[src/rtl/nodf_module_status_tracker.sv]
// Handshake status tracker for one ap_ctrl_hs block: counts
// transactions, busy/stall cycles and per-transaction latency.
module nodf_module_status_tracker #(
  parameter int CNT_W = 32
) (
  input  logic             clock,
  input  logic             reset,
  input  logic             ap_start,
  input  logic             ap_ready,
  input  logic             ap_done,
  input  logic             ap_continue,
  input  logic             finish,
  output logic [1:0]       status,
  output logic [CNT_W-1:0] start_cnt,
  output logic [CNT_W-1:0] ready_cnt,
  output logic [CNT_W-1:0] done_cnt,
  output logic [CNT_W-1:0] active_cycles,
  output logic [CNT_W-1:0] stall_cycles,
  output logic [CNT_W-1:0] last_latency,
  output logic [CNT_W-1:0] min_latency,
  output logic [CNT_W-1:0] max_latency,
  output logic             finished,
  output logic             proto_err
);

  typedef enum logic [1:0] {
    IDLE  = 2'd0,
    RUN   = 2'd1,
    STALL = 2'd2,
    FIN   = 2'd3
  } state_t;

  localparam logic [CNT_W-1:0] ONES = '1;
  localparam logic [CNT_W-1:0] ONE  = CNT_W'(1);

  state_t           state, state_n;
  logic [CNT_W-1:0] lat_cnt, lat_cnt_n;
  logic [CNT_W-1:0] start_n, ready_n, done_n;
  logic [CNT_W-1:0] act_n, stall_n;
  logic [CNT_W-1:0] last_n, min_n, max_n;
  logic [CNT_W-1:0] lat_v;
  logic             fin_n, perr_n, done_ev;

  function automatic logic [CNT_W-1:0] sat_inc(
    input logic [CNT_W-1:0] v
  );
    return (v == ONES) ? v : v + ONE;
  endfunction

  always_comb begin
    state_n   = state;
    lat_cnt_n = lat_cnt;
    start_n   = start_cnt;
    ready_n   = ready_cnt;
    done_n    = done_cnt;
    act_n     = active_cycles;
    stall_n   = stall_cycles;
    last_n    = last_latency;
    min_n     = min_latency;
    max_n     = max_latency;
    fin_n     = finished;
    perr_n    = proto_err;
    lat_v     = '0;
    done_ev   = 1'b0;
    unique case (state)
      IDLE: begin
        if (ap_start) begin
          start_n   = sat_inc(start_cnt);
          lat_cnt_n = ONE;
          if (ap_done) begin
            done_ev = 1'b1;
            lat_v   = ONE;
          end else begin
            state_n = RUN;
          end
        end else if (ap_done) begin
          perr_n = 1'b1;
        end
      end
      RUN: begin
        act_n     = sat_inc(active_cycles);
        lat_v     = sat_inc(lat_cnt);
        lat_cnt_n = lat_v;
        done_ev   = ap_done;
      end
      STALL: begin
        if (ap_continue) state_n = IDLE;
        else stall_n = sat_inc(stall_cycles);
      end
      FIN: ;
      default: ;
    endcase
    if (done_ev) begin
      done_n  = sat_inc(done_cnt);
      last_n  = lat_v;
      if (lat_v < min_latency) min_n = lat_v;
      if (lat_v > max_latency) max_n = lat_v;
      state_n = ap_continue ? IDLE : STALL;
    end
    if (state != FIN && ap_ready)
      ready_n = sat_inc(ready_cnt);
    // finish wins the next state but the cycle's events still count
    if (state != FIN && finish) begin
      state_n = FIN;
      fin_n   = 1'b1;
    end
  end

  always_ff @(posedge clock) begin
    if (reset) begin
      state         <= IDLE;
      lat_cnt       <= '0;
      start_cnt     <= '0;
      ready_cnt     <= '0;
      done_cnt      <= '0;
      active_cycles <= '0;
      stall_cycles  <= '0;
      last_latency  <= '0;
      min_latency   <= ONES;
      max_latency   <= '0;
      finished      <= 1'b0;
      proto_err     <= 1'b0;
    end else begin
      state         <= state_n;
      lat_cnt       <= lat_cnt_n;
      start_cnt     <= start_n;
      ready_cnt     <= ready_n;
      done_cnt      <= done_n;
      active_cycles <= act_n;
      stall_cycles  <= stall_n;
      last_latency  <= last_n;
      min_latency   <= min_n;
      max_latency   <= max_n;
      finished      <= fin_n;
      proto_err     <= perr_n;
    end
  end

  assign status = state;

endmodule

[config.mk]
export PLATFORM = ihp-sg13g2
export DESIGN_NAME = nodf_module_status_tracker
export DESIGN_NICKNAME = d
export VERILOG_FILES = /design/src/rtl/nodf_module_status_tracker.sv
export SDC_FILE = /design/constraint.sdc
export NUM_CORES = 1
export LEC_CHECK = 0
export BUFFER_PORTS_ARGS = -buffer_cell sg13g2_buf_4
export CORE_ASPECT_RATIO = 0.6
export CORE_MARGIN = 20
export CORE_UTILIZATION = 60
export DETAILED_ROUTE_END_ITERATION = 10
export GPL_TIMING_DRIVEN = 0
export PLACE_DENSITY = 0.85
export SLEW_MARGIN = 10
export SYNTH_ARGS = -nofsm -noshare
export SYNTH_HDL_FRONTEND = slang
export SYNTH_SLANG_ARGS = --single-unit
[constraint.sdc]
create_clock -name clock -period 4.3 [get_ports clock]
set_input_delay 0.43 -clock clock [delete_from_list [all_inputs] [get_ports clock]]
set_output_delay 0.43 -clock clock [all_outputs]
set_load 0.1 [all_outputs]
==> results_dict.tcl, run 1 <==
set metrics [dict create \
    status "complete, no violations" \
    grt_first_pass_wirelength_um 125900 \
    clockBufferDepth 3 \
    clock-root-buffer "buf_16" \
    die_w_um 334.3 \
    port_buffers 263 \
    period_share_pct 98.55 \
    synth_cell_types 38 \
    yosysWarnings 1 \
    power_leakage_nw 990.3 \
    syn_avg_cell_area_um2 15.45 \
    clkSinkCount 292 \
    fin_nets 2726 \
    postSynthCellCount 2018 \
    area_growth_pct 28.54 \
    power_density_nw_per_um2 167.2 \
    worstSetupStartpointType "flip-flop" \
    floorplan.initialDensity_pct 61.04 \
    gp_congestion 0.5673 \
    syn_area_um2 31180 \
    drv_cap 0 \
    wire_per_inst_um 31.11 \
    relSlewSlack_pct 80.85 \
    place_ws_ps 86.63 \
    cts.reportedPaths.clkPinSlew_ps 30 \
    drv_fanout 0 \
    synth-main-ff-cell "dfrbpq_1" \
    wl_metal3_um 40890 \
    crit_chain "buf_2, nand2b_1, buf_1, buf_1, buf_1, buf_2, buf_1, buf_2, buf_1, nor3_1, nor2_1, nand4_1, nor3_2, or4_2, a21o_2, buf_8, buf_16, buf_1, buf_8, buf_1, nand3_1, a21oi_1" \
    tap_cells 0 \
    arrival_ps 4370 \
    grt-ovfl-total 0 \
    slew_violations 0 \
    cpMostUsedCell "buf_1" \
    wl_metal2_um 38430 \
    layout-drive-gt1-share_pct 16.13 \
    die_h_um 216.6 \
    clk_latency_ps 270 \
    vias 16514 \
    setup_violations 0 \
    dr.pass1.iters 5 \
    drc 0 \
    hold_violations 0 \
    wl_metal4_um 4141 \
    period_needed_ps 4238 \
    grt_use_total_pct 14.91 \
    dp_hpwl_um 68900 \
    crit_fanout 8 \
    max_stage_delay_ps 420 \
    grt_max_degree 9 \
    ios 267 \
    viasPerCell 6.069 \
    worst_pin_slew_ps 480.1 \
    cts_hold_buffers 0 \
    end_kind "flip-flop" \
    core_region_area_um2 51080 \
    setup_ws_ps 62.31 \
    drtAntennaViolNets 0 \
    synth-seq-area-share_pct 45.88 \
    drt-total-wl_um 84640 \
    cts_tree "done" \
    rsz0062_at_grt "no" \
    cts_max_level 3 \
    min_path_type "reg -> reg" \
    final.setup.tns_ps 0 \
    antenna_found_initial 0 \
    synth.ff_latch_count 292 \
    drtIter0Drc 1208 \
    diodes 0 \
    rows 46 \
    worst-setup-path-type "reg -> reg" \
    routed.top_layer "Metal5" \
    max_freq_mhz 236.0 \
    required_ps 4440 \
    dieArea_um2 72400 \
    slowest_stage "nand4_1" \
    finClkSkew_ps 12.25 \
    final_cells 2721 \
    dpl.cell_count 2669 \
    fin_util_pct 78.46 \
    numCtsBuffers 46 \
    grt_pass1_vias 16529 \
    vdd_drop_max_uv 3058 \
]
## state kept, by name, summed over array words and instances, names as in the netlist
name,flops
active_cycles,32
done_cnt,32
last_latency,32
lat_cnt,32
max_latency,32
min_latency,32
ready_cnt,32
stall_cycles,32
start_cnt,32
status,2
finished,1
proto_err,1
## per-layer routing
metal / vias up / GRT usage, %
Metal5: - / 0.5680
Metal4: 48 / 0.4268
Metal3: 779 / 26.64
Metal2: 7603 / 32.47
Metal1: 8084 / -
## what timing repair did
item | in CTS | in global routing
setup endpoints to repair | 0 | 37
resized for setup | 0 | 6
setup buffers | 0 | 2
## path summary, 6_finish.rpt
path | start | depth (start not counted) | slack (ps) | endpoint
max | status[1] | 22 | 60 | max_latency[24]
min | proto_err | 2 | 290 | proto_err
max reg2reg | status[1] | 22 | 60 | max_latency[24]
min reg2reg | proto_err | 2 | 290 | proto_err
## cells by family (layout without fill, tap and decap cells)
kind of cell / after synthesis / count (layout) / share of synthesized area, %
AOI/OAI and AO/OA: 333 / 333 / 10.71
xor gates and xnor gates: 185 / 185 / 8.613
buffers and inverters: 312 / 724 / 9.160
DFF: 292 / 292 / 45.88
muxes: 19 / 19 / 1.106
other: 1 / 292 / 0.02328
and+or+nand+nor: 876 / 876 / 24.51
## per-stage QoR
stage | area (um2) | total power, W | hold WS [ps]
4_1_cts | 40050 | 0.006681 | 290.6
5_1_grt | 40080 | 0.006819 | 303.0
3_3_place_gp | 37110 | 0.004159 | 275.3
3_5_place_dp | 37810 | 0.004195 | 280.7
6_report | 40080 | 0.006703 | 286.1
2_1_floorplan | 33290 | 0.004037 | 298.4
## final cells by class
type                       count  area, um2
clock buffer                  49       2223
sequential                   292      14300
timing repair buffer         362       4554
tie                          292       2119
fill                        2069      11000
multi-input combinational   1413      14010
clock inverter                 1      10.89
buffer                       252       2529
inverter                      60      326.6
## where the power goes
group	switching (W)	total, W	internal [W]
clock	0.000857	0.00252	0.00166
sequential	0.0000287	0.00373	0.00370
combinational	0.000342	0.000456	0.000115
## worst max-delay path, delay by kind of cell, from the launching register on
| family | cells | cell delay [ps] |
|---|---|---|
| AO/OA/AOI/OAI | 2 | 160 |
| buffers and inverters | 13 | 2430 |
| flip-flops | 1 | 190 |
| AND/OR/NAND/NOR | 7 | 1290 |
## cell usage after synthesis (16+ instances only)
cell | count | area share (%)
nand2_1 | 145 | 3.4
nor4_1 | 21 | 0.73
xnor2_1 | 90 | 4.2
nand3_1 | 124 | 3.6
buf_4 | 26 | 1.2
buf_2 | 45 | 1.3
a22oi_1 | 46 | 1.6
buf_1 | 156 | 3.6
buf_8 | 24 | 1.8
xor2_1 | 95 | 4.4
nor3_1 | 74 | 2.2
a21oi_1 | 148 | 4.3
mux2_1 | 19 | 1.1
a21o_1 | 20 | 0.81
or2_1 | 16 | 0.47
nand2b_1 | 25 | 0.73
and4_1 | 21 | 0.98
inv_1 | 60 | 1.0
dfrbpq_1 | 292 | 46
nor2_1 | 298 | 6.9
nand4_1 | 45 | 1.6
o21ai_1 | 89 | 2.6
nor2b_1 | 27 | 0.79
and2_1 | 32 | 0.93
a221oi_1 | 24 | 1.1
## placed cells by master (no fill, tap or decap), types with 25 or more instances in the layout
master / netlist / layout
nand3_1: 124 / 124
dfrbpq_1: 292 / 292
buf_4: 26 / 290
xnor2_1: 90 / 90
nand2b_1: 25 / 25
a22oi_1: 46 / 46
nand4_1: 45 / 45
buf_1: 156 / 248
xor2_1: 95 / 95
nor3_1: 74 / 74
nand2_1: 145 / 145
nor2_1: 298 / 298
buf_16: 1 / 50
buf_2: 45 / 51
inv_1: 60 / 60
tiehi: 1 / 292
o21ai_1: 89 / 89
a21oi_1: 148 / 148
and2_1: 32 / 32
nor2b_1: 27 / 27
No activity file was read; power rests on OpenSTA's default activity.
==> inputs of run 2 (changes only) <==
Settings changed: ABC_AREA set to 1, PLACE_DENSITY 0.85 to 0.86.
==> results_dict.tcl, run 2 <==
set metrics [dict create \
    hold_depth 2 \
    grt_use_total_pct 14.33 \
    synth_comb_area_leader "simple AND/OR/NAND/NOR gates" \
    die_w_um 320.3 \
    synth.ff_latch_count 292 \
    core_region_area_um2 45490 \
    diodes 0 \
    period_needed_ps 4625 \
    die_h_um 208.2 \
    violations "setup timing" \
    drtIter0Drc 1384 \
    cpMostUsedCell "nand2_2" \
    max_stage_delay_ps 240 \
    min_path_type "reg -> reg" \
    layout-drive-gt1-share_pct 19.93 \
    syn_area_um2 28280 \
    numCtsBuffers 46 \
    setup_violations 64 \
    synth_cell_types 36 \
    synth-simple-area-share_pct 35.72 \
    end_kind "flip-flop" \
    synth_top_cell_by_area "dfrbpq_1" \
    grt_first_pass_wirelength_um 112500 \
    yosysWarnings 1 \
    p_clk_share_pct 32.8 \
    status "finished, violations left" \
    synth_xor_xnor_area_share_pct 0.8725 \
    clockBufferDepth 3 \
    finalPower_w 0.007661 \
    synthTopCellsByArea "dfrbpq_1, nand2_1, nor2_1" \
    postSynthCellCount 1952 \
    max_freq_mhz 216.2 \
    finClkSkew_ps 12.36 \
    cts.reportedPaths.clkPinSlew_ps 30 \
    power_frac_seq_pct 50.1 \
    yosysTopAreaCellShare_pct 50.58 \
    worst-setup-path-type "reg -> reg" \
    clock-root-buffer "buf_16" \
    synth.area.mux_share_pct 0 \
    vias 16822 \
    dr.pass1.iters 5 \
    relSlewSlack_pct 75.42 \
    cts_hold_buffers 0 \
    yosysMostFrequentCell "nand2_1" \
    gp_congestion 0.5558 \
    drc 0 \
    viasPerCell 6.075 \
    worstSetupStartpointType "flip-flop" \
    power.switching_w 0.001790 \
    drt-total-wl_um 80700 \
    tap_cells 0 \
    antenna_found_initial 0 \
    power_density_nw_per_um2 197.7 \
    dieArea_um2 66670 \
    clkSinkCount 292 \
    port_buffers 264 \
    setup.worst_path.end "max_latency[1]" \
    grt-ovfl-total 0 \
    holdWs_ps 302.3 \
    floorplan.initialDensity_pct 62.18 \
    vdd_drop_max_uv 4392 \
    fillCellCount 1571 \
    required_ps 4450 \
    period_share_pct 107.6 \
    area_growth_pct 36.99 \
    drtAntennaViolNets 0 \
    final_common_cell "tiehi" \
    ios 267 \
    setup_ws_ps -325.1 \
    slew_violations 0 \
    worst_pin_slew_ps 616.3 \
    hold_violations 0 \
    critPathLaunch "lat_cnt[0]" \
    swShare_pct 23.37 \
    arrival_ps 4780 \
    place_ws_ps -1221 \
    drv_cap 0 \
    grt_pass1_vias 15753 \
    clk_latency_ps 270 \
    synth_compound_area_share_pct 6.100 \
    r2r_setup_slack_ps -330 \
    intPower_w 0.005870 \
    rows 43 \
    grt_max_degree 9 \
    crit_fanout 8 \
    r2r_start "lat_cnt[0]" \
    mostFrequentLayoutCells "tiehi, nand2_1, dfrbpq_1, buf_4, nor2_1" \
    synth-seq-area-share_pct 50.58 \
    fin_util_pct 85.18 \
    power_frac_comb_pct 17.1 \
    cts_max_level 3 \
    slowest_stage "nand4_1" \
    synth-main-ff-cell "dfrbpq_1" \
    dp_hpwl_um 56300 \
    fin_nets 2774 \
    synthTopCellsByCount "nand2_1, dfrbpq_1, nor2_1" \
    syn_avg_cell_area_um2 14.49 \
    cts_tree "done" \
    drv_fanout 0 \
    wire_per_inst_um 29.14 \
    rr_worst_depth 40 \
    r2r_end "max_latency[1]" \
    power_leakage_nw 748.0 \
]
==> run 2: worst max-delay path: cells and delay by family (launching register included) <==
kind            cells  cell delay (ps)
compound gates      2              130
simple gates       28             3180
flops               1              220
buf+inv            10              960
==> run 2: repair_timing <==
action                                  CTS  global route
pin swaps                                22            47
setup buffers                           112            53
gates resized for setup                  32           103
endpoints found under the setup margin   64            85
==> run 2: logic make-up after synthesis <==
| logic type | count (synthesis) |
|---|---|
| buf+inv | 269 |
| compound gates | 179 |
| xor+xnor | 17 |
| simple gates | 1194 |
| other cells | 1 |
| flops | 292 |
==> run 2: final cells by class <==
type                    count  area, um2  share of cell area, %
flip-flops and latches    292      14310                  36.93
plain buffers              78      872.7                  2.253
repair buffers            477       5837                  15.07
tie cells                 292       2119                  5.470
clock buffers              49       2223                  5.737
clock inverters             1      10.89                0.02810
multi-input cells        1390      12290                  31.71
inverters                 190       1085                  2.801
==> run 2: how the worst min path moves through the flow <==
stage / startpoint / to
floorplan: lat_cnt[26] / lat_cnt[26]
global placement: finished / finished
detailed placement: active_cycles[28] / active_cycles[28]
CTS: active_cycles[28] / active_cycles[28]
global route: active_cycles[26] / active_cycles[26]
finish: proto_err / proto_err
==> run 2: power by group through the flow <==
stage / Combinational (W) / Sequential, W / Clock (W)
3_3_place_gp: 0.00104 / 0.00386 / 0
4_1_cts: 0.00113 / 0.00383 / 0.00249
3_5_place_dp: 0.00110 / 0.00386 / 0
2_1_floorplan: 0.000495 / 0.00413 / 0
6_report: 0.00131 / 0.00384 / 0.00251
5_1_grt: 0.00137 / 0.00385 / 0.00259
==> run 2: per-layer routing <==
metal	track usage (%)	wire (um)
Metal5	0.1944	766
Metal4	1.205	7213
Metal3	22.57	33930
Metal2	34.92	38790
==> run 2: per-stage QoR <==
stage | instance area [um2] | TNS, ps | std cells
after floorplan | 30390 | 0 | 2243
after global placement | 34230 | -10660 | 2507
after detailed placement | 34750 | -68930 | 2579
after CTS | 37920 | 0 | 2741
after global routing | 38740 | -26270 | 2769
final | 38740 | -16950 | 2769
==> inputs of run 3 (changes only) <==
==> constraint.sdc (replaced) <==
create_clock -name clock -period 4.3 [get_ports clock]
set_input_delay 0 -clock clock [delete_from_list [all_inputs] [get_ports clock]]
set_output_delay 0 -clock clock [all_outputs]
set_load 0.1 [all_outputs]
==> results_dict.tcl, run 3 (synthesis gave the netlist of run 2 again) <==
set metrics [dict create \
    status "finished, violations left" \
    violations "setup timing" \
    relSlewSlack_pct 75.70 \
    end_kind "flip-flop" \
    worst_pin_slew_ps 609.4 \
    grt_max_degree 9 \
    clkSinkCount 292 \
    clk_latency_ps 270 \
    slew_violations 0 \
    tap_cells 0 \
    final.setup.tns_ps -8646 \
    wl_metal4_um 7605 \
    setup.worst_path.end "min_latency[3]" \
    dieArea_um2 66670 \
    vdd_drop_max_uv 6055 \
    drv_cap 0 \
    core_region_area_um2 45490 \
    worst-setup-path-type "reg -> reg" \
    cpMostUsedCell "nand2_2" \
    setup_violations 64 \
    drt-total-wl_um 80870 \
    floorplan.initialDensity_pct 62.18 \
    mostFrequentLayoutCells "tiehi, nand2_1, dfrbpq_1, buf_4, nor2_1" \
    port_buffers 264 \
    r2r_setup_slack_ps -210 \
    gp_congestion 0.5558 \
    grt_use_total_pct 14.37 \
    r2r_start "lat_cnt[0]" \
    drtAntennaViolNets 0 \
    holdWs_ps 67.55 \
    r2r_end "min_latency[3]" \
    dr.pass1.iters 5 \
    cts.reportedPaths.clkPinSlew_ps 30 \
    fin_util_pct 85.30 \
    clockBufferDepth 3 \
    holdCritStartpoint "reset" \
    required_ps 4430 \
    critPathLaunch "lat_cnt[0]" \
    viasPerCell 6.073 \
    grt_first_pass_wirelength_um 112900 \
    diodes 0 \
    clock-root-buffer "buf_16" \
    fin_nets 2778 \
    cts_tree "done" \
    ios 267 \
    die_h_um 208.2 \
    rows 43 \
    rr_worst_depth 43 \
    power_leakage_nw 747.5 \
    wl_metal3_um 33640 \
    cts_max_level 3 \
    worstSetupStartpointType "flip-flop" \
    power_density_nw_per_um2 197.4 \
    area_growth_pct 37.19 \
    final_common_cell "tiehi" \
    arrival_ps 4650 \
    grt-ovfl-total 0 \
    max_stage_delay_ps 220 \
    slowest_stage "dfrbpq_2" \
    dp_hpwl_um 56300 \
    crit_fanout 8 \
    antenna_found_initial 0 \
    setup_ws_ps -211.8 \
    grt_pass1_vias 15779 \
    drv_fanout 0 \
    drtIter0Drc 1454 \
    wl_metal2_um 38570 \
    layout-drive-gt1-share_pct 19.94 \
    vias 16841 \
    die_w_um 320.3 \
    min_path_type "in -> reg" \
    period_share_pct 104.9 \
    hold_violations 0 \
    max_freq_mhz 221.6 \
    period_needed_ps 4512 \
    numCtsBuffers 46 \
    wire_per_inst_um 29.16 \
    drc 0 \
    finClkSkew_ps 10.65 \
]
-- run 3: changes by cell type in the layout (fill, tap and decap cells not counted) --
cell and delta:
buf_1 -1, buf_2 +3, buf_4 -2, dlygate4sd3_1 +4
-- run 3: how the worst min path moves through the flow --
stage / endpoint / slack [ps] / cells after the start
after detailed placement: finished / 210 / 3
after global routing: last_latency[28] / 70 / 5
after global placement: finished / 210 / 3
final: last_latency[28] / 70 / 5
after floorplan: finished / 130 / 2
after CTS: last_latency[29] / 20 / 5
-- run 3: layout make-up --
| type | instances | area [um2] |
|---|---|---|
| buffer | 78 | 872.7 |
| clock buffer | 49 | 2223 |
| clock inverter | 1 | 10.89 |
| fill | 1564 | 6686 |
| inverter | 190 | 1085 |
| multi-input combinational | 1390 | 12290 |
| sequential | 292 | 14310 |
| tie | 292 | 2119 |
| timing repair buffer | 481 | 5893 |
-- run 3: power by group --
part	internal [W]	total, W	switching [W]
Clock	0.00166	0.00250	0.000845
Combinational	0.000439	0.00131	0.000873
Sequential	0.00377	0.00384	0.0000670
-- run 3: repair_timing --
action / in CTS / in global routing
setup buffers: 112 / 53
gates resized for setup: 32 / 103
hold endpoints to repair: 4 / 0
hold buffers: 4 / 0
endpoints found under the setup margin: 64 / 88
pin swaps: 22 / 47
-- run 3: per-layer routing --
metal   GRT usage [%]  share of wire, %  vias to the layer above
Metal1              -                 -                     7928
Metal2          35.07                48                     7678
Metal3          22.66                42                     1125
Metal4          1.205               9.4                      110
Metal5         0.1074               1.3                        -
-- run 3: critical path: cells and delay by family, from the launching register on --
kind	cells	cell delay, ps
buffers and inverters	11	1120
and+or+nand+nor	31	2920
DFF	1	220
AOI/OAI and AO/OA	1	130
-- run 3: metrics by stage --
stage	setup slack, ps	area, um2	std cells	total power (W)
floorplan	683.4	30390	2243	0.004623
global placement	-216.9	34230	2507	0.004896
detailed placement	-1221	34750	2579	0.004966
CTS	5.501	37980	2745	0.007458
global route	-401.7	38800	2773	0.007810
finish	-211.8	38800	2773	0.007658
